[src/rtl/fsm_cmd_filter_pkg.sv]
// fsm_cmd_filter_pkg: shared widths and state encoding for the command filter and its downstream consumer.
package fsm_cmd_filter_pkg;
   localparam int CODE_W = 3;
   localparam int ERR_W = 8;
   localparam int CNT_W = 4;
   typedef enum logic [1:0] {IDLE, HOLD, CHECK, ISSUE} state_e;
endpackage

[src/rtl/fsm_cmd_filter_cmd_stability_counter.sv]
// cmd_stability_counter: holds the candidate code and counts how many consecutive cycles it has been requested.
module cmd_stability_counter
   import fsm_cmd_filter_pkg::*;
#(
   parameter int STABLE_CYCLES = 4
) (
   input  logic              clk,
   input  logic              rst,
   input  logic              load,
   input  logic              inc,
   input  logic [CODE_W-1:0] code,
   output logic [CODE_W-1:0] cand,
   output logic              match,
   output logic              done
);
   logic [CODE_W-1:0] cand_q, cand_d;
   logic [CNT_W-1:0] cnt_q, cnt_d;
   always_comb begin
      cand_d = load ? code : cand_q;
      cnt_d = load ? CNT_W'(1) : inc ? cnt_q + CNT_W'(1) : cnt_q;
      match = code == cand_q;
      // done looks ahead: this matching cycle is the one that reaches the target
      done = match && (cnt_q + CNT_W'(1) == CNT_W'(STABLE_CYCLES));
   end
   always_ff @(posedge clk) begin
      if (rst) begin
         cand_q <= '0;
         cnt_q <= '0;
      end else begin
         cand_q <= cand_d;
         cnt_q <= cnt_d;
      end
   end
   assign cand = cand_q;
endmodule

[src/rtl/fsm_cmd_filter.sv]
// fsm_cmd_filter: debounces raw request codes, checks them against the downstream sequence rules,
// and either hands a sanitized command downstream or counts a rejection.
module fsm_cmd_filter
   import fsm_cmd_filter_pkg::*;
#(
   parameter int STABLE_CYCLES = 4,
   parameter int NUM_LEGAL = 5
) (
   input  logic              clk,
   input  logic              rst,
   input  logic              req_valid,
   input  logic [CODE_W-1:0] req_code,
   output logic              req_ready,
   output logic              cmd_valid,
   output logic [CODE_W-1:0] cmd_code,
   input  logic              cmd_ready,
   output logic [CODE_W-1:0] cur_code,
   output logic              err_pulse,
   output logic [ERR_W-1:0]  err_cnt
);
   state_e state_q, state_d;
   logic load, inc, match, done, legal;
   logic [CODE_W-1:0] cand;
   logic cmd_valid_q, cmd_valid_d, err_pulse_q, err_pulse_d;
   logic [CODE_W-1:0] cmd_code_q, cmd_code_d, cur_code_q, cur_code_d;
   logic [ERR_W-1:0] err_cnt_q, err_cnt_d;

   cmd_stability_counter #(.STABLE_CYCLES(STABLE_CYCLES)) u_stab (
      .clk(clk), .rst(rst), .load(load), .inc(inc), .code(req_code),
      .cand(cand), .match(match), .done(done)
   );

   always_ff @(posedge clk) begin
      if (rst) state_q <= IDLE;
      else state_q <= state_d;
   end

   always_comb begin
      state_d = state_q;
      case (state_q)
         IDLE:  state_d = !req_valid ? IDLE : (STABLE_CYCLES == 1) ? CHECK : HOLD;
         HOLD:  state_d = !req_valid ? IDLE : done ? CHECK : HOLD;
         CHECK: state_d = legal ? ISSUE : IDLE;
         ISSUE: state_d = cmd_ready ? IDLE : ISSUE;
         default: state_d = IDLE;
      endcase
   end

   always_comb begin
      req_ready = (state_q == IDLE) && !rst;
      load = req_valid && ((state_q == IDLE) || ((state_q == HOLD) && !match));
      inc = req_valid && (state_q == HOLD) && match;
      // a wrap back to 0 is always allowed, so cur_code+1 never needs to wrap itself
      legal = ({1'b0, cand} < (CODE_W+1)'(NUM_LEGAL)) &&
              (cand == '0 || cand == cur_code_q || {1'b0, cand} == {1'b0, cur_code_q} + (CODE_W+1)'(1));
      cmd_valid_d = ((state_q == CHECK) && legal) || (cmd_valid_q && !((state_q == ISSUE) && cmd_ready));
      cmd_code_d = ((state_q == CHECK) && legal) ? cand : cmd_code_q;
      cur_code_d = ((state_q == ISSUE) && cmd_ready) ? cmd_code_q : cur_code_q;
      err_pulse_d = (state_q == CHECK) && !legal;
      err_cnt_d = (err_pulse_d && err_cnt_q != '1) ? err_cnt_q + ERR_W'(1) : err_cnt_q;
   end

   always_ff @(posedge clk) begin
      if (rst) begin
         cmd_valid_q <= 1'b0;
         cmd_code_q <= '0;
         cur_code_q <= '0;
         err_pulse_q <= 1'b0;
         err_cnt_q <= '0;
      end else begin
         cmd_valid_q <= cmd_valid_d;
         cmd_code_q <= cmd_code_d;
         cur_code_q <= cur_code_d;
         err_pulse_q <= err_pulse_d;
         err_cnt_q <= err_cnt_d;
      end
   end

   assign cmd_valid = cmd_valid_q;
   assign cmd_code = cmd_code_q;
   assign cur_code = cur_code_q;
   assign err_pulse = err_pulse_q;
   assign err_cnt = err_cnt_q;
endmodule

[config.mk]
export PLATFORM = asap7
export DESIGN_NAME = fsm_cmd_filter
export DESIGN_NICKNAME = d
export VERILOG_FILES = /design/src/rtl/fsm_cmd_filter_pkg.sv /design/src/rtl/fsm_cmd_filter_cmd_stability_counter.sv /design/src/rtl/fsm_cmd_filter.sv
export SDC_FILE = /design/constraint.sdc
export NUM_CORES = 1
export LEC_CHECK = 0
export ABC_AREA = 1
export BUFFER_PORTS_ARGS = -buffer_cell BUFx2_ASAP7_75t_R
export CORE_UTILIZATION = 40
export CORNER = TC
export CTS_CLUSTER_DIAMETER = 20
export DETAILED_ROUTE_END_ITERATION = 8
export SLEW_MARGIN = 20
export SYNTH_ARGS = -nofsm -noshare
export SYNTH_HDL_FRONTEND = slang
export SYNTH_SLANG_ARGS = --single-unit
[constraint.sdc]
# times in ps, capacitances in fF
create_clock -name clk -period 310 [get_ports clk]
set_clock_uncertainty 10 [all_clocks]
set_input_delay 46.5 -clock clk [delete_from_list [all_inputs] [get_ports clk]]
set_output_delay 46.5 -clock clk [all_outputs]
set_load 2 [all_outputs]
==> results_dict.tcl, run 1 <==
set metrics [dict create \
    fin_area_sq_um 26.0 \
    regToRegStartpoint "err_cnt[0]$_SDFFE_PP0P_" \
    worst_hold_slack_ps 17.5 \
    global_route_usage_sum 0.0545 \
    min-delay-path-class "input port to flip-flop" \
    worstSkewPairLatency_ps 52 \
    via_per_inst 5.73 \
    total_leakage_power_nw 23.0 \
    grt_start_max_net_pins 16 \
    worst_r2r_path_depth 8 \
    status "completed" \
    critical_path.cell_chain "NOR2x2 > NAND3x2 > NOR3x2 > NAND2x2 > NOR2x2 > INVx8 > NAND3x1 > AOI21x1" \
    period_minus_slack_ps 283 \
    timing_max_transition_violations_final 0 \
    netlist_top_cells_area "DFFHQNx1 (33%), AOI21x1 (12%), OAI21x1 (8.9%), XOR2x2 (7.9%), NAND3x1 (6.5%)" \
    cell_area_after_technology_mapping_sq_um 22.3 \
    drt_pre_antenna_iters 3 \
    buffer_ports.inserted 23 \
    tightestPinTransition_ps 93.7 \
    number_of_endpoints_with_negative_hold_slack_in_the_final_report 0 \
    max_stage_delay_ps 80 \
    core_area_sq_um 53.9 \
    dpl.cell_count 242 \
    grt_setup_unrepaired "false" \
    max_slew_margin 0.707 \
    route.final.wire_length_um 359 \
    die_area_sq_um 89.5 \
    setup_viol_count_final 0 \
    synth_cells 166 \
    detailedRoute.firstIterationViolations 19 \
    synthesis.nets 173 \
    holdCritStartpoint "req_code[0]" \
    tritoncts.num_buffers 3 \
    wl_per_cell_um 1.44 \
    place_ws_ps 31.3 \
    synthArstFlopShare 0 \
    r2r-end "err_cnt[4]$_SDFFE_PP0P_" \
    std_cell_rows 27 \
    start_kind "flip-flop" \
    fill_cells 284 \
    crit_top_cell "NOR2x2" \
    timing.critical_path.fanout_max 8 \
    synth_top_area_frac 0.327 \
    num_io_pins 24 \
    cts-htree-levels 1 \
    first_global_vias 1408 \
    fmax_mhz 3540 \
    fin_tns_setup_ps 0 \
    max_cap_violations 0 \
    layout_worst_path_cycle_share 0.912 \
    netlist-cell-type-count 29 \
    fp.dieH_um 9.46 \
    worst_setup_hold_path_clk_slew_ps 46 \
    grt_overflow_total 0 \
    cts_root_buffer "BUFx2" \
    clk_path_buf_depth 2 \
    synth.ff_latch_count 25 \
    grt_first_pass_wirelength_um 621 \
    share_of_cells_above_drive_strength_1 0.374 \
    power_per_cell_area_mw_per_mm2 6240 \
    post-dp-hpwl_um 288 \
    synth.yosys.seq_area_share 0.327 \
    yosys_warnings 1 \
    antenna_cells 0 \
    yosysMostFrequentCell "DFFHQNx1" \
    die_width_um 9.46 \
    regToRegSetupSlack_ps 27 \
    areaGrowthSynthToFinish_pct 16.6 \
    min_to "u_stab.cand[0]$_SDFFE_PP0P_" \
    power.ir.vdd_worst_v 0.00171 \
    finalNonFillerCells 249 \
    cts_tree "done" \
    synth_ff_type "DFFHQNx1" \
    antenna_left 0 \
    cts.sink_count 25 \
    gp_congestion 0.506 \
    worstPathArrival_ps 312 \
    post_cts_resized 0 \
    synth_common_cells "DFFHQNx1 (25), INVx1 (23), AOI21x1 (22)" \
    post_dp_cell_area_sq_um 25.5 \
    drc_errors 0 \
    vias 1426 \
    final_critical_path_setup_slack_ps 27.2 \
    crit_type "flip-flop to flip-flop" \
    critical_path.endpoint_type "flip-flop" \
    fin_nets 203 \
    timing.critical_path.slowest_stage_cell "DFFHQNx1" \
    min_path_cells 4 \
    synthesis.area_per_instance_sq_um 0.134 \
    start_util 0.413 \
    cp_data_required_time_ps 339 \
    most_area_hungry_cell_type_in_the_yosys_netlist "DFFHQNx1" \
]
## critical path: cells and delay by family, from the launching register on
kind                   cells  cell delay (ps)
buffers and inverters      1               21
AND/OR/NAND/NOR            6              142
flip-flops                 1               80
AO/OA/AOI/OAI              1               15
## registers in the layout, indices dropped and copies added, names as in the netlist
signal / count
err_cnt: 8
state_q: 2
cmd_valid: 1
u_stab.cand: 3
cmd_code: 3
cur_code: 3
err_pulse: 1
u_stab.cnt_q: 4
## cell type report
| type | count | area [sq um] | area share |
|---|---|---|---|
| inverter | 32 | 1.68 | 0.0645 |
| timing repair buffer | 28 | 2.07 | 0.0797 |
| clock buffer | 4 | 0.292 | 0.0112 |
| tap | 54 | 1.57 | 0.0606 |
| multi-input combinational | 106 | 13.1 | 0.503 |
| sequential | 25 | 7.29 | 0.281 |
## how the worst max path moves through the flow
stage	startpoint	end	slack [ps]	depth (start not counted)
final	err_cnt[0]$_SDFFE_PP0P_	err_cnt[4]$_SDFFE_PP0P_	27	8
after global routing	err_cnt[0]$_SDFFE_PP0P_	err_cnt[4]$_SDFFE_PP0P_	16	8
after CTS	err_cnt[0]$_SDFFE_PP0P_	err_cnt[5]$_SDFFE_PP0P_	26	8
after detailed placement	err_cnt[0]$_SDFFE_PP0P_	err_cnt[5]$_SDFFE_PP0P_	31	8
after global placement	err_cnt[0]$_SDFFE_PP0P_	err_cnt[4]$_SDFFE_PP0P_	36	8
after floorplan	err_cnt[0]$_SDFFE_PP0P_	err_cnt[0]$_SDFFE_PP0P_	45	8
## timing repair
action                                 CTS  global route
setup buffers                            0             0
hold buffers                             1             2
endpoints found under the hold margin    1             2
## kinds of logic after synthesis
logic type	Yosys count	synth area share
buffers and inverters	35	0.0857
AO/OA/AOI/OAI	50	0.259
XOR/XNOR	11	0.0792
flip-flops	25	0.327
AND/OR/NAND/NOR	45	0.249
## report_power, final
part / total, mW / internal, mW / switching [mW]
clock network: 0.0438 / 0.0132 / 0.0306
registers: 0.0980 / 0.0958 / 0.00217
logic: 0.0204 / 0.00797 / 0.0124
total: 0.162 / 0.117 / 0.0452
## cells in the final DEF, fill, tap and decap left out, types with 2 or more instances in the layout
cell type,Yosys,routed
AND3x1,4,4
AO21x1,2,2
AOI21x1,22,22
BUFx2,2,30
BUFx3,1,2
DFFHQNx1,25,25
INVx1,23,23
INVx2,6,6
NAND2x1,8,8
NAND2x2,4,4
NAND3x1,9,9
NOR2x1,6,6
NOR2x2,3,3
OA211x2,3,3
OA21x2,5,5
OAI21x1,17,17
OR2x2,2,2
OR3x1,3,3
XOR2x2,11,11
## through the flow
step           utilization  total power, mW
2_1_floorplan            -            0.119
3_3_place_gp         0.472            0.122
3_5_place_dp         0.472            0.122
5_1_grt              0.482            0.167
6_report             0.482            0.162
4_1_cts              0.479            0.163
## metal layers
metal,global-route usage,up-vias,wire length (um),part of all wire
M7,0,-,0,0
M6,0,0,0,0
M5,0.0242,0,19,0.053
M4,0.0148,19,17,0.047
M3,0.107,50,179,0.50
M2,0.119,764,143,0.40
M1,-,593,-,-
Note: power is estimated with default switching activity, not from simulation.
==> inputs of run 2 (changes only) <==
Settings changed: ABC_AREA 1 to 0.
==> results_dict.tcl, run 2 <==
set metrics [dict create \
    worstPathArrival_ps 329 \
    die_width_um 8.86 \
    gp_congestion 0.504 \
    antenna_left 0 \
    critical_path_buf_inv_count 1 \
    start_kind "flip-flop" \
    synthArstFlopShare 0 \
    grt_start_max_net_pins 14 \
    num_io_pins 24 \
    most_area_hungry_cell_type_in_the_yosys_netlist "DFFHQNx1" \
    design_power_total_mw 0.159 \
    route.final.wire_length_um 367 \
    cts_hold_buffers 0 \
    yosys_warnings 1 \
    fill_cells 254 \
    max_slew_margin 0.812 \
    synthesis.nets 159 \
    worst_hold_slack_ps 7.89 \
    most-common-layout-cells "BUFx2 (27), INVx1 (26), DFFHQNx1 (25), OA211x2 (14), AND3x1 (13)" \
    global_route.peak_usage_layer "M2" \
    timing_max_transition_violations_final 0 \
    tightestPinTransition_ps 60.1 \
    crit_top_cell "OA211x2" \
    status "completed" \
    utilization 0.489 \
    buffer_ports.inserted 23 \
    cell_area_after_technology_mapping_sq_um 18.8 \
    synth.yosys.seq_area_share 0.387 \
    std_cell_rows 25 \
    start_util 0.410 \
    grt_setup_unrepaired "false" \
    groute.layer.m4.usage 0.0153 \
    fin_area_sq_um 22.4 \
    post_cts_resized 0 \
    synth_ff_type "DFFHQNx1" \
    first_global_vias 1400 \
    antenna_cells 0 \
    yosysMostFrequentCell "INVx1" \
    die_area_sq_um 78.5 \
    fin_tns_setup_ps 0 \
    drt_pre_antenna_iters 2 \
    synth_cells 152 \
    core_area_sq_um 45.9 \
    netlist-cell-type-count 27 \
    critical_path.cell_chain "INVx4 > OA211x2 > OA211x2 > OR3x2 > NAND2x1 > OA211x2" \
    post-dp-hpwl_um 287 \
    min-delay-path-class "input port to flip-flop" \
    cp_top_family "compound AO/OA/AOI/OAI gates" \
    power.ir.vdd_worst_v 0.00140 \
    drt_m2_wl_um 150 \
    crit_type "flip-flop to flip-flop" \
    synthesis.area_per_instance_sq_um 0.124 \
    post-cts-setup-buffers 0 \
    synth_common_cells "INVx1 (26), DFFHQNx1 (25), OA211x2 (14)" \
    areaGrowthSynthToFinish_pct 19.2 \
    fp.dieH_um 8.86 \
    number_of_endpoints_with_negative_hold_slack_in_the_final_report 0 \
    fmax_mhz 3330 \
    cp_data_required_time_ps 339 \
    period_minus_slack_ps 300 \
    dr_wl_m4_um 24 \
    worstSkewPairLatency_ps 51 \
    synth_top_area_frac 0.387 \
    setup_viol_count_final 0 \
    m3_wirelength_um 179 \
    share_of_cells_above_drive_strength_1 0.378 \
    cts_root_buffer "BUFx2" \
    cts-htree-levels 1 \
    synth.ff_latch_count 25 \
    cts.sink_count 25 \
    grt_overflow_total 0 \
    max_stage_delay_ps 78 \
    wl_per_cell_um 1.60 \
    fin_nets 188 \
    drc_errors 0 \
    grt_first_pass_wirelength_um 607 \
    detailedRoute.firstIterationViolations 40 \
    mostFrequentLayoutCell "BUFx2" \
    netlist_top_cells_area "DFFHQNx1 (39%), OA211x2 (8.7%), AND3x1 (6.0%), INVx1 (6.0%), NAND2x1 (4.6%)" \
    worst_setup_hold_path_clk_slew_ps 44 \
    tritoncts.num_buffers 3 \
    timing.critical_path.slowest_stage_cell "DFFHQNx1" \
    total_leakage_power_nw 20.7 \
    clk_path_buf_depth 2 \
    critical_path.endpoint_type "flip-flop" \
    max_cap_violations 0 \
    power_per_cell_area_mw_per_mm2 7090 \
    grt_util_m2 0.134 \
    timing.critical_path.fanout_max 7 \
    vias 1457 \
    max_reg_flops 8 \
    cts_tree "done" \
    use_m3 0.119 \
    layout_worst_path_cycle_share 0.968 \
    via_per_inst 6.33 \
    global_route_usage_sum 0.0597 \
    post_dp_cell_area_sq_um 22.1 \
]
-- run 2: cell types whose count changed after synthesis, sizes merged, moves of 9 or more --
cell   before  now
XOR2       11    0
AND3        4   13
AOI21      22    4
NAND3      10    0
OA211       3   14
OAI21      17    1
OR2         2   11
-- run 2: cell type report --
cell class              instances  area (sq um)  share of cell area
inverters                      27          1.22              0.0546
multi-input cells              96          10.0               0.446
well taps                      50          1.46              0.0650
clock buffers                   4         0.292              0.0130
repair buffers                 28          2.17              0.0968
flip-flops and latches         25          7.29               0.325
-- run 2: power breakdown --
group          switching, mW  internal, mW
combinational         0.0105       0.00904
clock                 0.0289        0.0132
sequential           0.00168        0.0957
-- run 2: per-layer routing --
layer | vias up | share of wire
M7 | - | 0
M6 | 0 | 0
M5 | 0 | 0.035
M4 | 15 | 0.065
M3 | 69 | 0.49
M2 | 788 | 0.41
M1 | 585 | -
-- run 2: through the flow --
stage	setup slack, ps	cells
after floorplan	20.9	152
after global placement	19.2	226
after detailed placement	15.1	226
after CTS	11.7	230
after global routing	3.26	230
final	9.88	230
-- run 2: logic make-up after synthesis --
family | share of synthesized area
xor gates and xnor gates | 0.0256
DFF | 0.387
buffers and inverters | 0.0813
and+or+nand+nor | 0.298
AOI/OAI and AO/OA | 0.208
-- run 2: final timing paths --
kind / from / slack, ps / end / depth (start not counted)
worst min register to register: u_stab.cnt_q[3]$_SDFFE_PP0P_ / 50 / u_stab.cnt_q[3]$_SDFFE_PP0P_ / 1
worst min-delay path: rst / 8 / u_stab.cnt_q[1]$_SDFFE_PP0P_ / 2
worst max-delay path: cur_code[1]$_SDFFE_PP0P_ / 10 / cmd_code[0]$_SDFFE_PP0P_ / 6
worst max register to register: cur_code[1]$_SDFFE_PP0P_ / 10 / cmd_code[0]$_SDFFE_PP0P_ / 6
-- run 2: worst reg2reg max path, delay by kind of cell, from the launching register on --
kind                   cells  stage delay [ps]
AOI/OAI and AO/OA          3              106
DFF                        1               78
buffers and inverters      1               13
and+or+nand+nor            2               81
==> inputs of run 3 (changes only) <==
Settings changed: CORE_UTILIZATION 40 to 56, PLACE_DENSITY set to 0.8.
==> results_dict.tcl, run 3 (same netlist as run 2, synthesis figures left out) <==
set metrics [dict create \
    worst_hold_slack_ps 7.28 \
    max_cap_violations 0 \
    critical_path_buf_inv_count 1 \
    period_minus_slack_ps 301 \
    design_power_total_mw 0.170 \
    clk_path_buf_depth 2 \
    post-cts-setup-buffers 0 \
    detailedRoute.firstIterationViolations 35 \
    critical_path.cell_chain "INVx4 > OA211x2 > OA211x2 > OR3x2 > NAND2x1 > OA211x2" \
    grt_start_max_net_pins 19 \
    fin_tns_setup_ps 0 \
    max_stage_delay_ps 78 \
    antenna_left 0 \
    most-common-layout-cells "INVx1 (26), BUFx2 (26), DFFHQNx1 (25), OA211x2 (14), AND3x1 (13)" \
    layout_worst_path_cycle_share 0.972 \
    max_reg_flops 8 \
    drt_m2_wl_um 130 \
    number_of_endpoints_with_negative_hold_slack_in_the_final_report 0 \
    post_cts_resized 0 \
    max_slew_margin 0.826 \
    timing.critical_path.slowest_stage_cell "DFFHQNx1" \
    post_dp_cell_area_sq_um 21.9 \
    worstPathArrival_ps 330 \
    crit_top_cell "OA211x2" \
    timing.critical_path.fanout_max 7 \
    grt_overflow_total 0 \
    std_cell_rows 21 \
    worst_setup_hold_path_clk_slew_ps 44 \
    m3_wirelength_um 193 \
    cts_root_buffer "BUFx2" \
    multi_input_comb_area_sq_um 10.0 \
    via_per_inst 6.80 \
    core_area_sq_um 32.5 \
    die_width_um 7.80 \
    wl_per_cell_um 1.64 \
    drc_errors 0 \
    total_leakage_power_nw 20.9 \
    fill_cells 206 \
    fin_nets 188 \
    route.final.wire_length_um 364 \
    dpl.cell_count 218 \
    post-dp-hpwl_um 284 \
    start_util 0.580 \
    cp_data_required_time_ps 339 \
    power_per_cell_area_mw_per_mm2 7610 \
    fp.dieH_um 7.80 \
    final_critical_path_setup_slack_ps 8.58 \
    route.top_layer_used "M5" \
    timing_max_transition_violations_final 0 \
    finalNonFillerCells 222 \
    power.ir.vdd_worst_v 0.00523 \
    critical_path.endpoint_type "flip-flop" \
    share_of_cells_above_drive_strength_1 0.378 \
    buffer_ports.inserted 23 \
    fin_area_sq_um 22.3 \
    grt_first_pass_wirelength_um 605 \
    worstSkewPairLatency_ps 51 \
    antenna_cells 0 \
    crit_type "flip-flop to flip-flop" \
    place_ws_ps 13.8 \
    cts_hold_buffers 0 \
    seq_cell_area_sq_um 7.29 \
    cts-htree-levels 1 \
    grt_setup_unrepaired "false" \
    setup_viol_count_final 0 \
    status "completed" \
    first_global_vias 1450 \
    tightestPinTransition_ps 55.8 \
    vias 1509 \
    gp_congestion 0.507 \
    drt_pre_antenna_iters 3 \
    cts.sink_count 25 \
    areaGrowthSynthToFinish_pct 18.7 \
    cp_top_family "compound AO/OA/AOI/OAI gates" \
    min-delay-path-class "input port to flip-flop" \
    fmax_mhz 3320 \
    cts_tree "done" \
    start_kind "flip-flop" \
    tritoncts.num_buffers 3 \
    dr_wl_m4_um 29 \
    num_io_pins 24 \
    utilization 0.688 \
    die_area_sq_um 60.8 \
    global_route_usage_sum 0.0761 \
]
[run 3: changes by cell type in the layout (fill, tap and decap cells not counted)]
cell,delta
BUFx10,+1
BUFx2,-1
[run 3: worst paths after layout]
check	start	cells after the start	slack [ps]	end
max reg2reg	cur_code[1]$_SDFFE_PP0P_	6	9	cmd_code[0]$_SDFFE_PP0P_
min	rst	2	7	u_stab.cnt_q[1]$_SDFFE_PP0P_
min reg2reg	u_stab.cnt_q[3]$_SDFFE_PP0P_	1	51	u_stab.cnt_q[3]$_SDFFE_PP0P_
max	cur_code[1]$_SDFFE_PP0P_	6	9	cmd_code[0]$_SDFFE_PP0P_
[run 3: report_power, final]
| part | total [mW] | leakage, nW | switching (mW) | internal [mW] |
|---|---|---|---|---|
| Sequential | 0.0973 | 5.51 | 0.00164 | 0.0956 |
| Combinational | 0.0196 | 14.9 | 0.0106 | 0.00905 |
| Clock | 0.0531 | 0.512 | 0.0295 | 0.0236 |
[run 3: area by class of cell]
class	instances	share of cell area
Multi-Input combinational cell	96	0.448
Tap cell	42	0.0548
Timing Repair Buffer	28	0.0973
Clock buffer	4	0.0189
Sequential cell	25	0.326
Inverter	27	0.0548
[run 3: per-layer routing]
layer,up-vias,global-route usage
M7,-,0
M6,0,0
M5,0,0.0211
M4,19,0.0196
M3,88,0.173
M2,817,0.153
M1,585,-
